`config.mk`:
```
export PLATFORM = ihp-sg13g2
export DESIGN_NAME = axis_dest_sink_fifo
export DESIGN_NICKNAME = d
export VERILOG_FILES = /design/src/rtl/axis_pkg.sv /design/src/rtl/axis_sync_fifo.sv /design/src/rtl/axis_dest_sink_fifo.sv
export SDC_FILE = /design/constraint.sdc
export NUM_CORES = 1
export LEC_CHECK = 0
export BUFFER_PORTS_ARGS = -buffer_cell sg13g2_buf_2
export CAP_MARGIN = 20
export CORE_MARGIN = 20
export CORE_UTILIZATION = 43
export CTS_BUF_LIST = sg13g2_buf_8
export DETAILED_ROUTE_END_ITERATION = 8
export PLACE_DENSITY = 0.65
export SLEW_MARGIN = 20
export SYNTH_ARGS = -nofsm -noshare
export SYNTH_HDL_FRONTEND = slang
export SYNTH_SLANG_ARGS = --single-unit
```
`constraint.sdc`:
```
create_clock -name i_sclk -period 1.4 [get_ports i_sclk]
set_clock_uncertainty 0.1 [all_clocks]
set_input_delay 0.07 -clock i_sclk [delete_from_list [all_inputs] [get_ports i_sclk]]
set_output_delay 0.07 -clock i_sclk [all_outputs]
set_load 0.02 [all_outputs]
```
`src/rtl/axis_pkg.sv`:
```
// Shared definitions for the AXI4-Stream sink endpoint.
package axis_pkg;

  localparam int unsigned AXIS_DATA_W = 8;
  localparam int unsigned AXIS_DEST_W = 5;
  localparam int unsigned CNT_W       = 16;

  localparam logic [1:0] ST_IDLE   = 2'b00;
  localparam logic [1:0] ST_ACCEPT = 2'b01;
  localparam logic [1:0] ST_REJECT = 2'b10;

  typedef enum logic [1:0] {
    StIdle   = ST_IDLE,
    StAccept = ST_ACCEPT,
    StReject = ST_REJECT
  } sink_state_e;

  // Saturating increment: sticks at all-ones.
  function automatic logic [CNT_W-1:0] sat_inc(input logic [CNT_W-1:0] v, input logic en);
    return (en && (v != '1)) ? v + CNT_W'(1) : v;
  endfunction

endpackage

```
`src/rtl/axis_sync_fifo.sv`:
```
// Synchronous first-word-fall-through FIFO with occupancy output.
module axis_sync_fifo #(
  parameter int unsigned WIDTH = 9,
  parameter int unsigned DEPTH = 8
) (
  input  logic                     clk_i,
  input  logic                     rst_i,
  input  logic                     wr_en_i,
  input  logic [WIDTH-1:0]         din_i,
  input  logic                     rd_en_i,
  output logic [WIDTH-1:0]         dout_o,
  output logic                     full_o,
  output logic                     empty_o,
  output logic [$clog2(DEPTH):0]   level_o
);

  localparam int unsigned AW = $clog2(DEPTH);

  logic [WIDTH-1:0] mem_q [DEPTH];
  logic [AW-1:0]    wr_ptr_q, wr_ptr_d;
  logic [AW-1:0]    rd_ptr_q, rd_ptr_d;
  logic [AW:0]      level_q, level_d;
  logic             wr_ok, rd_ok;

  assign full_o  = (level_q == (AW+1)'(DEPTH));
  assign empty_o = (level_q == '0);
  assign level_o = level_q;
  // Zero when empty so the data lines read 0 out of reset.
  assign dout_o  = empty_o ? '0 : mem_q[rd_ptr_q];

  // Pointer and occupancy next-state; pointers wrap naturally (DEPTH is a power of two).
  always_comb begin
    wr_ok    = wr_en_i & ~full_o;
    rd_ok    = rd_en_i & ~empty_o;
    wr_ptr_d = wr_ok ? wr_ptr_q + AW'(1) : wr_ptr_q;
    rd_ptr_d = rd_ok ? rd_ptr_q + AW'(1) : rd_ptr_q;
    level_d  = level_q;
    if (wr_ok && !rd_ok) begin
      level_d = level_q + (AW+1)'(1);
    end else if (rd_ok && !wr_ok) begin
      level_d = level_q - (AW+1)'(1);
    end
  end

  // Pointer and occupancy state.
  always_ff @(posedge clk_i) begin
    if (rst_i) begin
      wr_ptr_q <= '0;
      rd_ptr_q <= '0;
      level_q  <= '0;
    end else begin
      wr_ptr_q <= wr_ptr_d;
      rd_ptr_q <= rd_ptr_d;
      level_q  <= level_d;
    end
  end

  // Storage; contents need no reset because the head is masked while empty.
  always_ff @(posedge clk_i) begin
    if (wr_ok) begin
      mem_q[wr_ptr_q] <= din_i;
    end
  end

endmodule

```
`src/rtl/axis_dest_sink_fifo.sv`:
```
// AXI4-Stream sink: claims packets addressed to MY_DEST, buffers them in a FWFT FIFO and
// re-presents them downstream; non-matching packets are stalled or discarded whole.
module axis_dest_sink_fifo
  import axis_pkg::*;
#(
  parameter int unsigned DATA_W        = AXIS_DATA_W,
  parameter int unsigned DEST_W        = AXIS_DEST_W,
  parameter int unsigned MY_DEST       = 1,
  parameter int unsigned DEPTH         = 8,
  parameter int unsigned DROP_MISMATCH = 0
) (
  input  logic                     i_sclk,
  input  logic                     i_srst,
  input  logic                     i_s_tvalid,
  input  logic [DEST_W-1:0]        i_s_tdest,
  input  logic [DATA_W-1:0]        i_s_tdata,
  input  logic                     i_s_tlast,
  output logic                     o_s_tready,
  output logic                     o_m_tvalid,
  output logic [DATA_W-1:0]        o_m_tdata,
  output logic                     o_m_tlast,
  input  logic                     i_m_tready,
  output logic [$clog2(DEPTH):0]   o_level,
  output logic [CNT_W-1:0]         o_pkt_count,
  output logic [CNT_W-1:0]         o_drop_count,
  output logic                     o_err_dest
);

  localparam logic [DEST_W-1:0] MyDestId = DEST_W'(MY_DEST);
  localparam bit                DropEn   = (DROP_MISMATCH != 0);

  sink_state_e      state_q, state_d;
  logic             match, up_hs, dn_hs;
  logic             wr_en, drop, err_set;
  logic             fifo_full, fifo_empty;
  logic [DATA_W:0]  fifo_dout;
  logic [CNT_W-1:0] pkt_count_q, pkt_count_d;
  logic [CNT_W-1:0] drop_count_q, drop_count_d;
  logic             err_dest_q, err_dest_d;

  assign match = (i_s_tdest == MyDestId);
  assign up_hs = i_s_tvalid & o_s_tready;
  assign dn_hs = o_m_tvalid & i_m_tready;

  assign o_m_tvalid             = ~fifo_empty;
  assign {o_m_tlast, o_m_tdata} = fifo_dout;
  assign o_pkt_count            = pkt_count_q;
  assign o_drop_count           = drop_count_q;
  assign o_err_dest             = err_dest_q;

  // Upstream ready; depends on tdest only between packets.
  always_comb begin
    o_s_tready = 1'b0;
    if (!i_srst) begin
      unique case (state_q)
        StIdle:   o_s_tready = ~fifo_full & (match | DropEn);
        StAccept: o_s_tready = ~fifo_full;
        StReject: o_s_tready = 1'b1;
        default:  o_s_tready = 1'b0;
      endcase
    end
  end

  // Packet FSM next state and per-beat write/drop decisions.
  always_comb begin
    state_d = state_q;
    wr_en   = 1'b0;
    drop    = 1'b0;
    err_set = 1'b0;
    unique case (state_q)
      StIdle: begin
        if (up_hs) begin
          if (match) begin
            wr_en = 1'b1;
            if (!i_s_tlast) state_d = StAccept;
          end else begin
            drop = 1'b1;
            if (!i_s_tlast) state_d = StReject;
          end
        end
      end
      StAccept: begin
        if (up_hs) begin
          wr_en   = 1'b1;
          err_set = ~match;
          if (i_s_tlast) state_d = StIdle;
        end
      end
      StReject: begin
        if (up_hs) begin
          drop = 1'b1;
          if (i_s_tlast) state_d = StIdle;
        end
      end
      default: state_d = StIdle;
    endcase
  end

  // Status counters and sticky destination error.
  always_comb begin
    pkt_count_d  = sat_inc(pkt_count_q, dn_hs & o_m_tlast);
    drop_count_d = sat_inc(drop_count_q, drop);
    err_dest_d   = err_dest_q | err_set;
  end

  // FSM and status state.
  always_ff @(posedge i_sclk) begin
    if (i_srst) begin
      state_q      <= StIdle;
      pkt_count_q  <= '0;
      drop_count_q <= '0;
      err_dest_q   <= 1'b0;
    end else begin
      state_q      <= state_d;
      pkt_count_q  <= pkt_count_d;
      drop_count_q <= drop_count_d;
      err_dest_q   <= err_dest_d;
    end
  end

  axis_sync_fifo #(
    .WIDTH (DATA_W + 1),
    .DEPTH (DEPTH)
  ) u_fifo (
    .clk_i   (i_sclk),
    .rst_i   (i_srst),
    .wr_en_i (wr_en),
    .din_i   ({i_s_tlast, i_s_tdata}),
    .rd_en_i (dn_hs),
    .dout_o  (fifo_dout),
    .full_o  (fifo_full),
    .empty_o (fifo_empty),
    .level_o (o_level)
  );

endmodule
```
# Yosys cells after proc, flatten, opt, wreduce, memory -nomap -nowiden
# Memory sizes are Yosys's and may differ from the RTL's. A register that Yosys moved wholly into a read port is not among the register bits.
# Cells that the tools add are included.
[totals] input_bits=18 output_inout_bits=48 ram_bits=72 wordCells=70 n_memories=1 reg_bits=45
[mem_list] name="u_fifo.mem_q" words=8 word_bits=9 rd=1 rd_clocked_by_memory_dff=1 write_ports=1 line_no="axis_sync_fifo.sv:19" text="logic [WIDTH-1:0] mem_q [DEPTH];"
[classes] add_sub_neg=6 n_reduce_logical=11 bitwise=10 n_eq_ne=10 n_mux=25
[ops] op="$add A16 B1 Y16 const B" n=2
[ops] op="$ne A16 B16 Y1 const B" n=2
[ops] op="$mux W2" n=6
[ops] op="$mux W1" n=10
[ops] op="$mux W9" n=1
[ops] op="$mux W4" n=2
[ops] op="$add A3 B1 Y3 const B" n=2
[ops] op="$and A1 B1 Y1" n=6
[ops] op="$mux W3" n=2
[ops] op="$eq A5 B1 Y1 const B" n=1
[ops] op="$add A4 B1 Y4 const B" n=1
[ops] op="$eq A4 B4 Y1 const B" n=1
[ops] op="$logic_and A1 B1 Y1" n=4
[ops] op="$logic_not A4 Y1" n=1
[ops] op="$ne A2 B1 Y1 const B" n=2
[ops] op="$ne A2 B2 Y1 const B" n=2
[ops] op="$pmux W1 S2" n=2
[ops] op="$pmux W2 S2" n=1
[ops] op="$reduce_and A4 Y1" n=1
[ops] op="$sub A4 B1 Y4 const B" n=1
[ops] op="$not A1 Y1" n=3
[ops] op="$pmux W1 S3" n=1
[ops] op="$eq A2 B1 Y1 const B" n=1
[ops] op="$eq A2 B2 Y1 const B" n=1
[ops] op="other kinds (5)" n=6

# Depth between registers and ports, before layout
[logic_depth] ltp_word=13 ltp_mapped=9 mapped_depth_nobuf=7

# By module
# From an unflattened synthesis, not the netlist that was laid out.
[hier_totals] hier_cells=499 area_unflattened_um2=10771.8
[by_module_without_submodules] mod="axis_sync_fifo" n_inst=1 cells_each=289 seq_area_each_um2=4164.0 area_each_um2=7398.8
[by_module_without_submodules] mod="axis_dest_sink_fifo" n_inst=1 cells_each=210 seq_area_each_um2=1714.6 area_each_um2=3373.0

# Worst setup path before layout
# OpenSTA, ideal clock, no wires.
[synth_path] kind="flip-flop to flip-flop" start="reg u_fifo.level_q[2] (netlist: u_fifo.level_o[2])" end="reg pkt_count_q[13] (netlist: o_pkt_count[13])" path_slack_ps=35 path_stages_with_launch=10 arrival_time_ps=1139 required_ps=1174 period_less_slack_ps=1365 setup_ps=126 n_path_buf=2 path_cell_list="dfrbpq_1 or2_1 nor3_1 buf_4 inv_4 and4_1 buf_2 nand3_1 or3_1 a21oi_1"
[synth_via] elab_chain_cells=5 elab_cells_between_ends=6 classes_between="mux: 1; bitwise: 3; reduce/logical: 2"
[synth_lines] element="start, declared" line_no="axis_sync_fifo.sv:22" text="logic [AW:0] level_q, level_d;"
[synth_lines] element="start signal, assigned" line_no="axis_sync_fifo.sv:54" text="level_q <= level_d;"
[synth_lines] element="$logic_not A4 Y1" line_no="axis_sync_fifo.sv:26" text="assign empty_o = (level_q == '0);"
[synth_lines] element="$not A1 Y1" line_no="axis_dest_sink_fifo.sv:45" text="assign o_m_tvalid = ~fifo_empty;"
[synth_lines] element="named net o_m_tvalid" line_no="axis_dest_sink_fifo.sv:19" text="output logic o_m_tvalid,"
[synth_lines] element="$and A1 B1 Y1" line_no="axis_dest_sink_fifo.sv:43" text="assign dn_hs = o_m_tvalid & i_m_tready;"
[synth_lines] element="$and A1 B1 Y1" line_no="axis_dest_sink_fifo.sv:101" text="pkt_count_d = sat_inc(pkt_count_q, dn_hs & o_m_tlast);"
[synth_lines] element="$logic_and A1 B1 Y1" line_no="axis_pkg.sv:20" text="return (en && (v != '1)) ? v + CNT_W'(1) : v;"
[synth_lines] element="end signal, assigned" line_no="axis_dest_sink_fifo.sv:115" text="pkt_count_q <= pkt_count_d;"
[synth_lines] element="end, declared" line_no="axis_dest_sink_fifo.sv:37" text="logic [CNT_W-1:0] pkt_count_q, pkt_count_d;"
# The timed path passes the listed nets, and every way through them passes these cells.
# A chain may end at the register's enable or synchronous reset.

# Worst setup path after layout
[layout_path] start="in i_s_tvalid" end="mem u_fifo.mem_q[7][4]"
[layout_via] elab_chain_cells=6 elab_cells_between_ends=7 classes_between="mux: 5; bitwise: 2"
[layout_lines] element="start, declared" line_no="axis_dest_sink_fifo.sv:14" text="input logic i_s_tvalid,"
[layout_lines] element="$and A1 B1 Y1 (*)" line_no="axis_dest_sink_fifo.sv:42" text="assign up_hs = i_s_tvalid & o_s_tready;"
[layout_lines] element="$mux W1 (on tied branches)" line_no="axis_dest_sink_fifo.sv:83, axis_dest_sink_fifo.sv:72"
[layout_lines] element="$pmux W1 S2 (*)" line_no="axis_dest_sink_fifo.sv:70" text="unique case (state_q)"
[layout_lines] element="$and A1 B1 Y1 (*)" line_no="axis_sync_fifo.sv:33" text="wr_ok = wr_en_i & ~full_o;"
[layout_lines] element="$mux W1 (*)" line_no="axis_sync_fifo.sv:60" text="if (wr_ok) begin"
[layout_lines] element="$mux W1 (not written as such) (*)" line_no="axis_sync_fifo.sv:61" text="mem_q[wr_ptr_q] <= din_i;"
[layout_lines] element="end, declared" line_no="axis_sync_fifo.sv:19"
# Mark *: on every way between the ends. The rest lies on a longest branch, timed or not.

==> metrics.csv <==
stage,metric,value,unit
outcome,status,"complete, but fails checks",
outcome,violations,"max-fanout violations, negative setup slack",
critical_path,end_kind,flop,
pwr,ir_worst_vdd,0.00923,V
cells_and_area,fillers,1280,
clock_network,cts_buffer_depth,3,
critical_path,startpoint_type,primary input,
global_routing,grt_max_degree,17,
critical_path,critPathSlowestCell,dlygate4sd3_1,
cells_and_area,fin_cells,799,
drt,firstDrtPassIters,4,
critical_path,r2r_start,u_fifo.level_o[2],
sta,relSlewSlack,0.886,
drt,dr_wl_metal4,344,um
drt,routedWlPerCell,24.7,um
sta,layout_min_cycle_time,1400,ps
die,num_rows,41,
drt,vias,4418,
die,io_pins,66,
clock_network,numCtsBuffers,49,
synth,synthXorXnorAreaFrac,0.0294,
critical_path,cpMostUsedCell,buf_2,
critical_path,slowest_delay,360,ps
synth,synthTopCellsByArea,"dfrbpq_1, mux2_1, mux4_1, xor2_1, nor2_1",
clock_network,clk_latency,300,ps
drt,ant_nets,0,
sta,rsz0062_at_grt,true,
drt,finalWirelength,19.8,mm
min_path,min_from,i_s_tlast,
pwr,power.density,617,nW/um^2
synth,ys_warn_count,1,
pwr,p_leak,0.736,uW
critical_path,path_cells,dlygate4sd3_1 -> buf_2 -> nor2b_2 -> o21ai_1 -> buf_2 -> nor4_2 -> nand3_1 -> buf_8 -> mux2_1,
drt,metal2_length,11.0,mm
synth,ys.flop_type,dfrbpq_1,
synth,synth_most_common_cell,dfrbpq_1,
sta,setup_ws,-0.937,ps
placement,dpl.cell_count,711,
synth,synth_cell_types,36,
drt,drcViolationCount,0,
synth,synth_area,10900,um^2
clock_network,cts_tree,built,
synth,synth_compound_area_frac,0.0384,
critical_path,path_class,primary input to flop,
sta,setup_viol,1,
placement,post_dp_cell_area,12400,um^2
die,taps,0,
clock_network,cts-root-buf,buf_8,
synth,synthMuxAreaShare,0.185,
placement,io_buffers,65,
sta,fmax,714,MHz
run,cap_violations,0,
synth,syn_avg_cell_area,21.3,um^2
critical_path,rr_worst_depth,7,
die,start_util,0.443,
global_routing,grt_overflow,0,
critical_path,rrSetupSlack,20,ps
sta,worst_pin_slew,287,ps
sta,maxSlewViolCount,0,
sta,drv_fanout,1,
min_path,min_to,u_fifo.mem_q[6][8],
placement,hpwl,14.1,mm
synth,synth_common_cells,"dfrbpq_1, mux2_1, nor2_1",
clock_network,htreeDepth,5,
sta,whs,65.3,ps
critical_path,cp_data_arrival_time,1480,ps
sta,hold_viol_final,0,
min_path,min_path_cells,3,
critical_path,r2r-end,u_fifo.mem_q[7][4],
die,die-area,39600,um^2
sta,setup_tns,-0.937,ps
min_path,hold_class,primary input to flop,
global_routing,antenna_found_initial,0,
drt,initialDrtViolationCount,176,
cells_and_area,design_area,14200,um^2
synth,ys_seq_area_frac,0.541,
synth,synth_top_area_cell,dfrbpq_1,
cells_and_area,diodes,0,
synth,synth_comb_area_leader,multiplexers,
cells_and_area,drive_gt1_frac,0.220,
global_routing,grt_pass1_wl,30.3,mm
global_routing,grt_usage,0.0658,
synth,synth_top_area_frac,0.541,
critical_path,required,1480,ps
synth,synthCells,511,
die,die_w,199,um
clock_network,cts.reportedPaths.clkPinSlew,20,ps
clock_network,cts.sinks,120,
placement,gp_congestion,0.499,
drt,via_per_inst,5.53,
die,die_h,199,um
die,core_area,24500,um^2
cells_and_area,area_growth,30.7,%
global_routing,grt_pass1_vias,4677,
synth,yosys.area_share.simple,0.156,
cells_and_area,finalNetCount,811,
drt,wl_metal3,8.44,mm
sta,post-route-period-util,1.00,
synth,ys_ff_latch,120,
critical_path,critPathMaxFanout,8,
-- sequential cells by signal (all words and copies together), names as in the netlist, named ones only --
| name | cells |
|---|---|
| u_fifo.rd_ptr_q | 3 |
| o_drop_count | 16 |
| u_fifo.wr_ptr_q | 3 |
| o_pkt_count | 16 |
| u_fifo.level_o | 4 |
| u_fifo.mem_q | 72 |
| state_q | 2 |
| o_err_dest | 1 |
-- metrics by stage --
| stage | utilization | total power (uW) | setup slack [ps] |
|---|---|---|---|
| final | 0.579 | 8760 | -0.937 |
| after global routing | 0.579 | 9000 | -67.5 |
| after CTS | 0.568 | 8780 | -0.750 |
| after detailed placement | 0.504 | 4970 | -77.0 |
| after global placement | 0.504 | 4970 | -37.1 |
| after floorplan | - | 4930 | 35.0 |
-- routing by layer --
layer	GRT usage	part of all wire
Metal3	0.106	0.43
Metal5	0	0
Metal2	0.163	0.56
Metal4	0.000453	0.017
-- worst max-delay path: cells and delay by family --
family | cells | cell delay (ps)
muxes | 1 | 130
buffers and inverters | 4 | 720
AOI/OAI and AO/OA | 1 | 80
and+or+nand+nor | 3 | 470
-- how the worst max path moves through the flow --
stage / from / end / slack (ps)
floorplan: u_fifo.level_o[2] / o_pkt_count[13] / 30
global placement: i_s_tdest[2] / u_fifo.mem_q[2][1] / -40
detailed placement: i_s_tdest[2] / u_fifo.mem_q[7][4] / -80
CTS: flop / o_m_tdata[7] / -0.7
global route: u_fifo.level_o[2] / u_fifo.mem_q[4][8] / -70
finish: i_s_tvalid / u_fifo.mem_q[7][4] / -0.9
-- cell type report --
cell class,instances,area (um^2),share of cell area
Sequential cell,120,5890,0.414
Multi-Input combinational cell,330,4520,0.318
Timing Repair Buffer,161,1670,0.118
Clock buffer,49,1160,0.0813
Tie cell,120,871,0.0613
Inverter,11,65.3,0.00460
Clock inverter,8,43.5,0.00306
-- where the power goes --
part / switching (uW) / internal [uW] / total (uW)
registers: 14.3 / 4710 / 4720
logic: 137 / 138 / 276
clock network: 1190 / 2570 / 3770
total: 1350 / 7420 / 8760
-- logic make-up (layout without fill, tap and decap cells) --
| group | after synthesis | count (layout) |
|---|---|---|
| simple gates | 173 | 173 |
| flops | 120 | 120 |
| mux | 91 | 91 |
| buf+inv | 60 | 229 |
| compound gates | 44 | 44 |
| xor+xnor | 22 | 22 |
| other cells | 1 | 120 |
-- layout by cell type (no fill, tap or decap), drive strengths merged --
cell type	instances
or4	4
mux2	73
nor3	10
a21o	2
or2	5
xor2	17
mux4	18
nand2b	15
nand2	21
dfrbpq	120
nand4	20
tiehi	120
a21oi	25
buf	196
xnor2	5
nand3	15
nor2	31
or3	7
nor2b	4
a221oi	1
and2	15
o21ai	16
nor4	11
inv	19
and4	9
nand3b	2
and3	4
dlygate4sd3	14
-- what timing repair did --
item | 4_1_cts | 5_1_grt
endpoints found under the hold margin | 71 | 0
setup buffers | 3 | 15
gates cloned | 0 | 0
hold buffers | 14 | 0
setup endpoints to repair | 46 | 70
gates resized for setup | 29 | 28
pin swaps | 2 | 10
No activity file was read; power rests on OpenSTA's default activity.
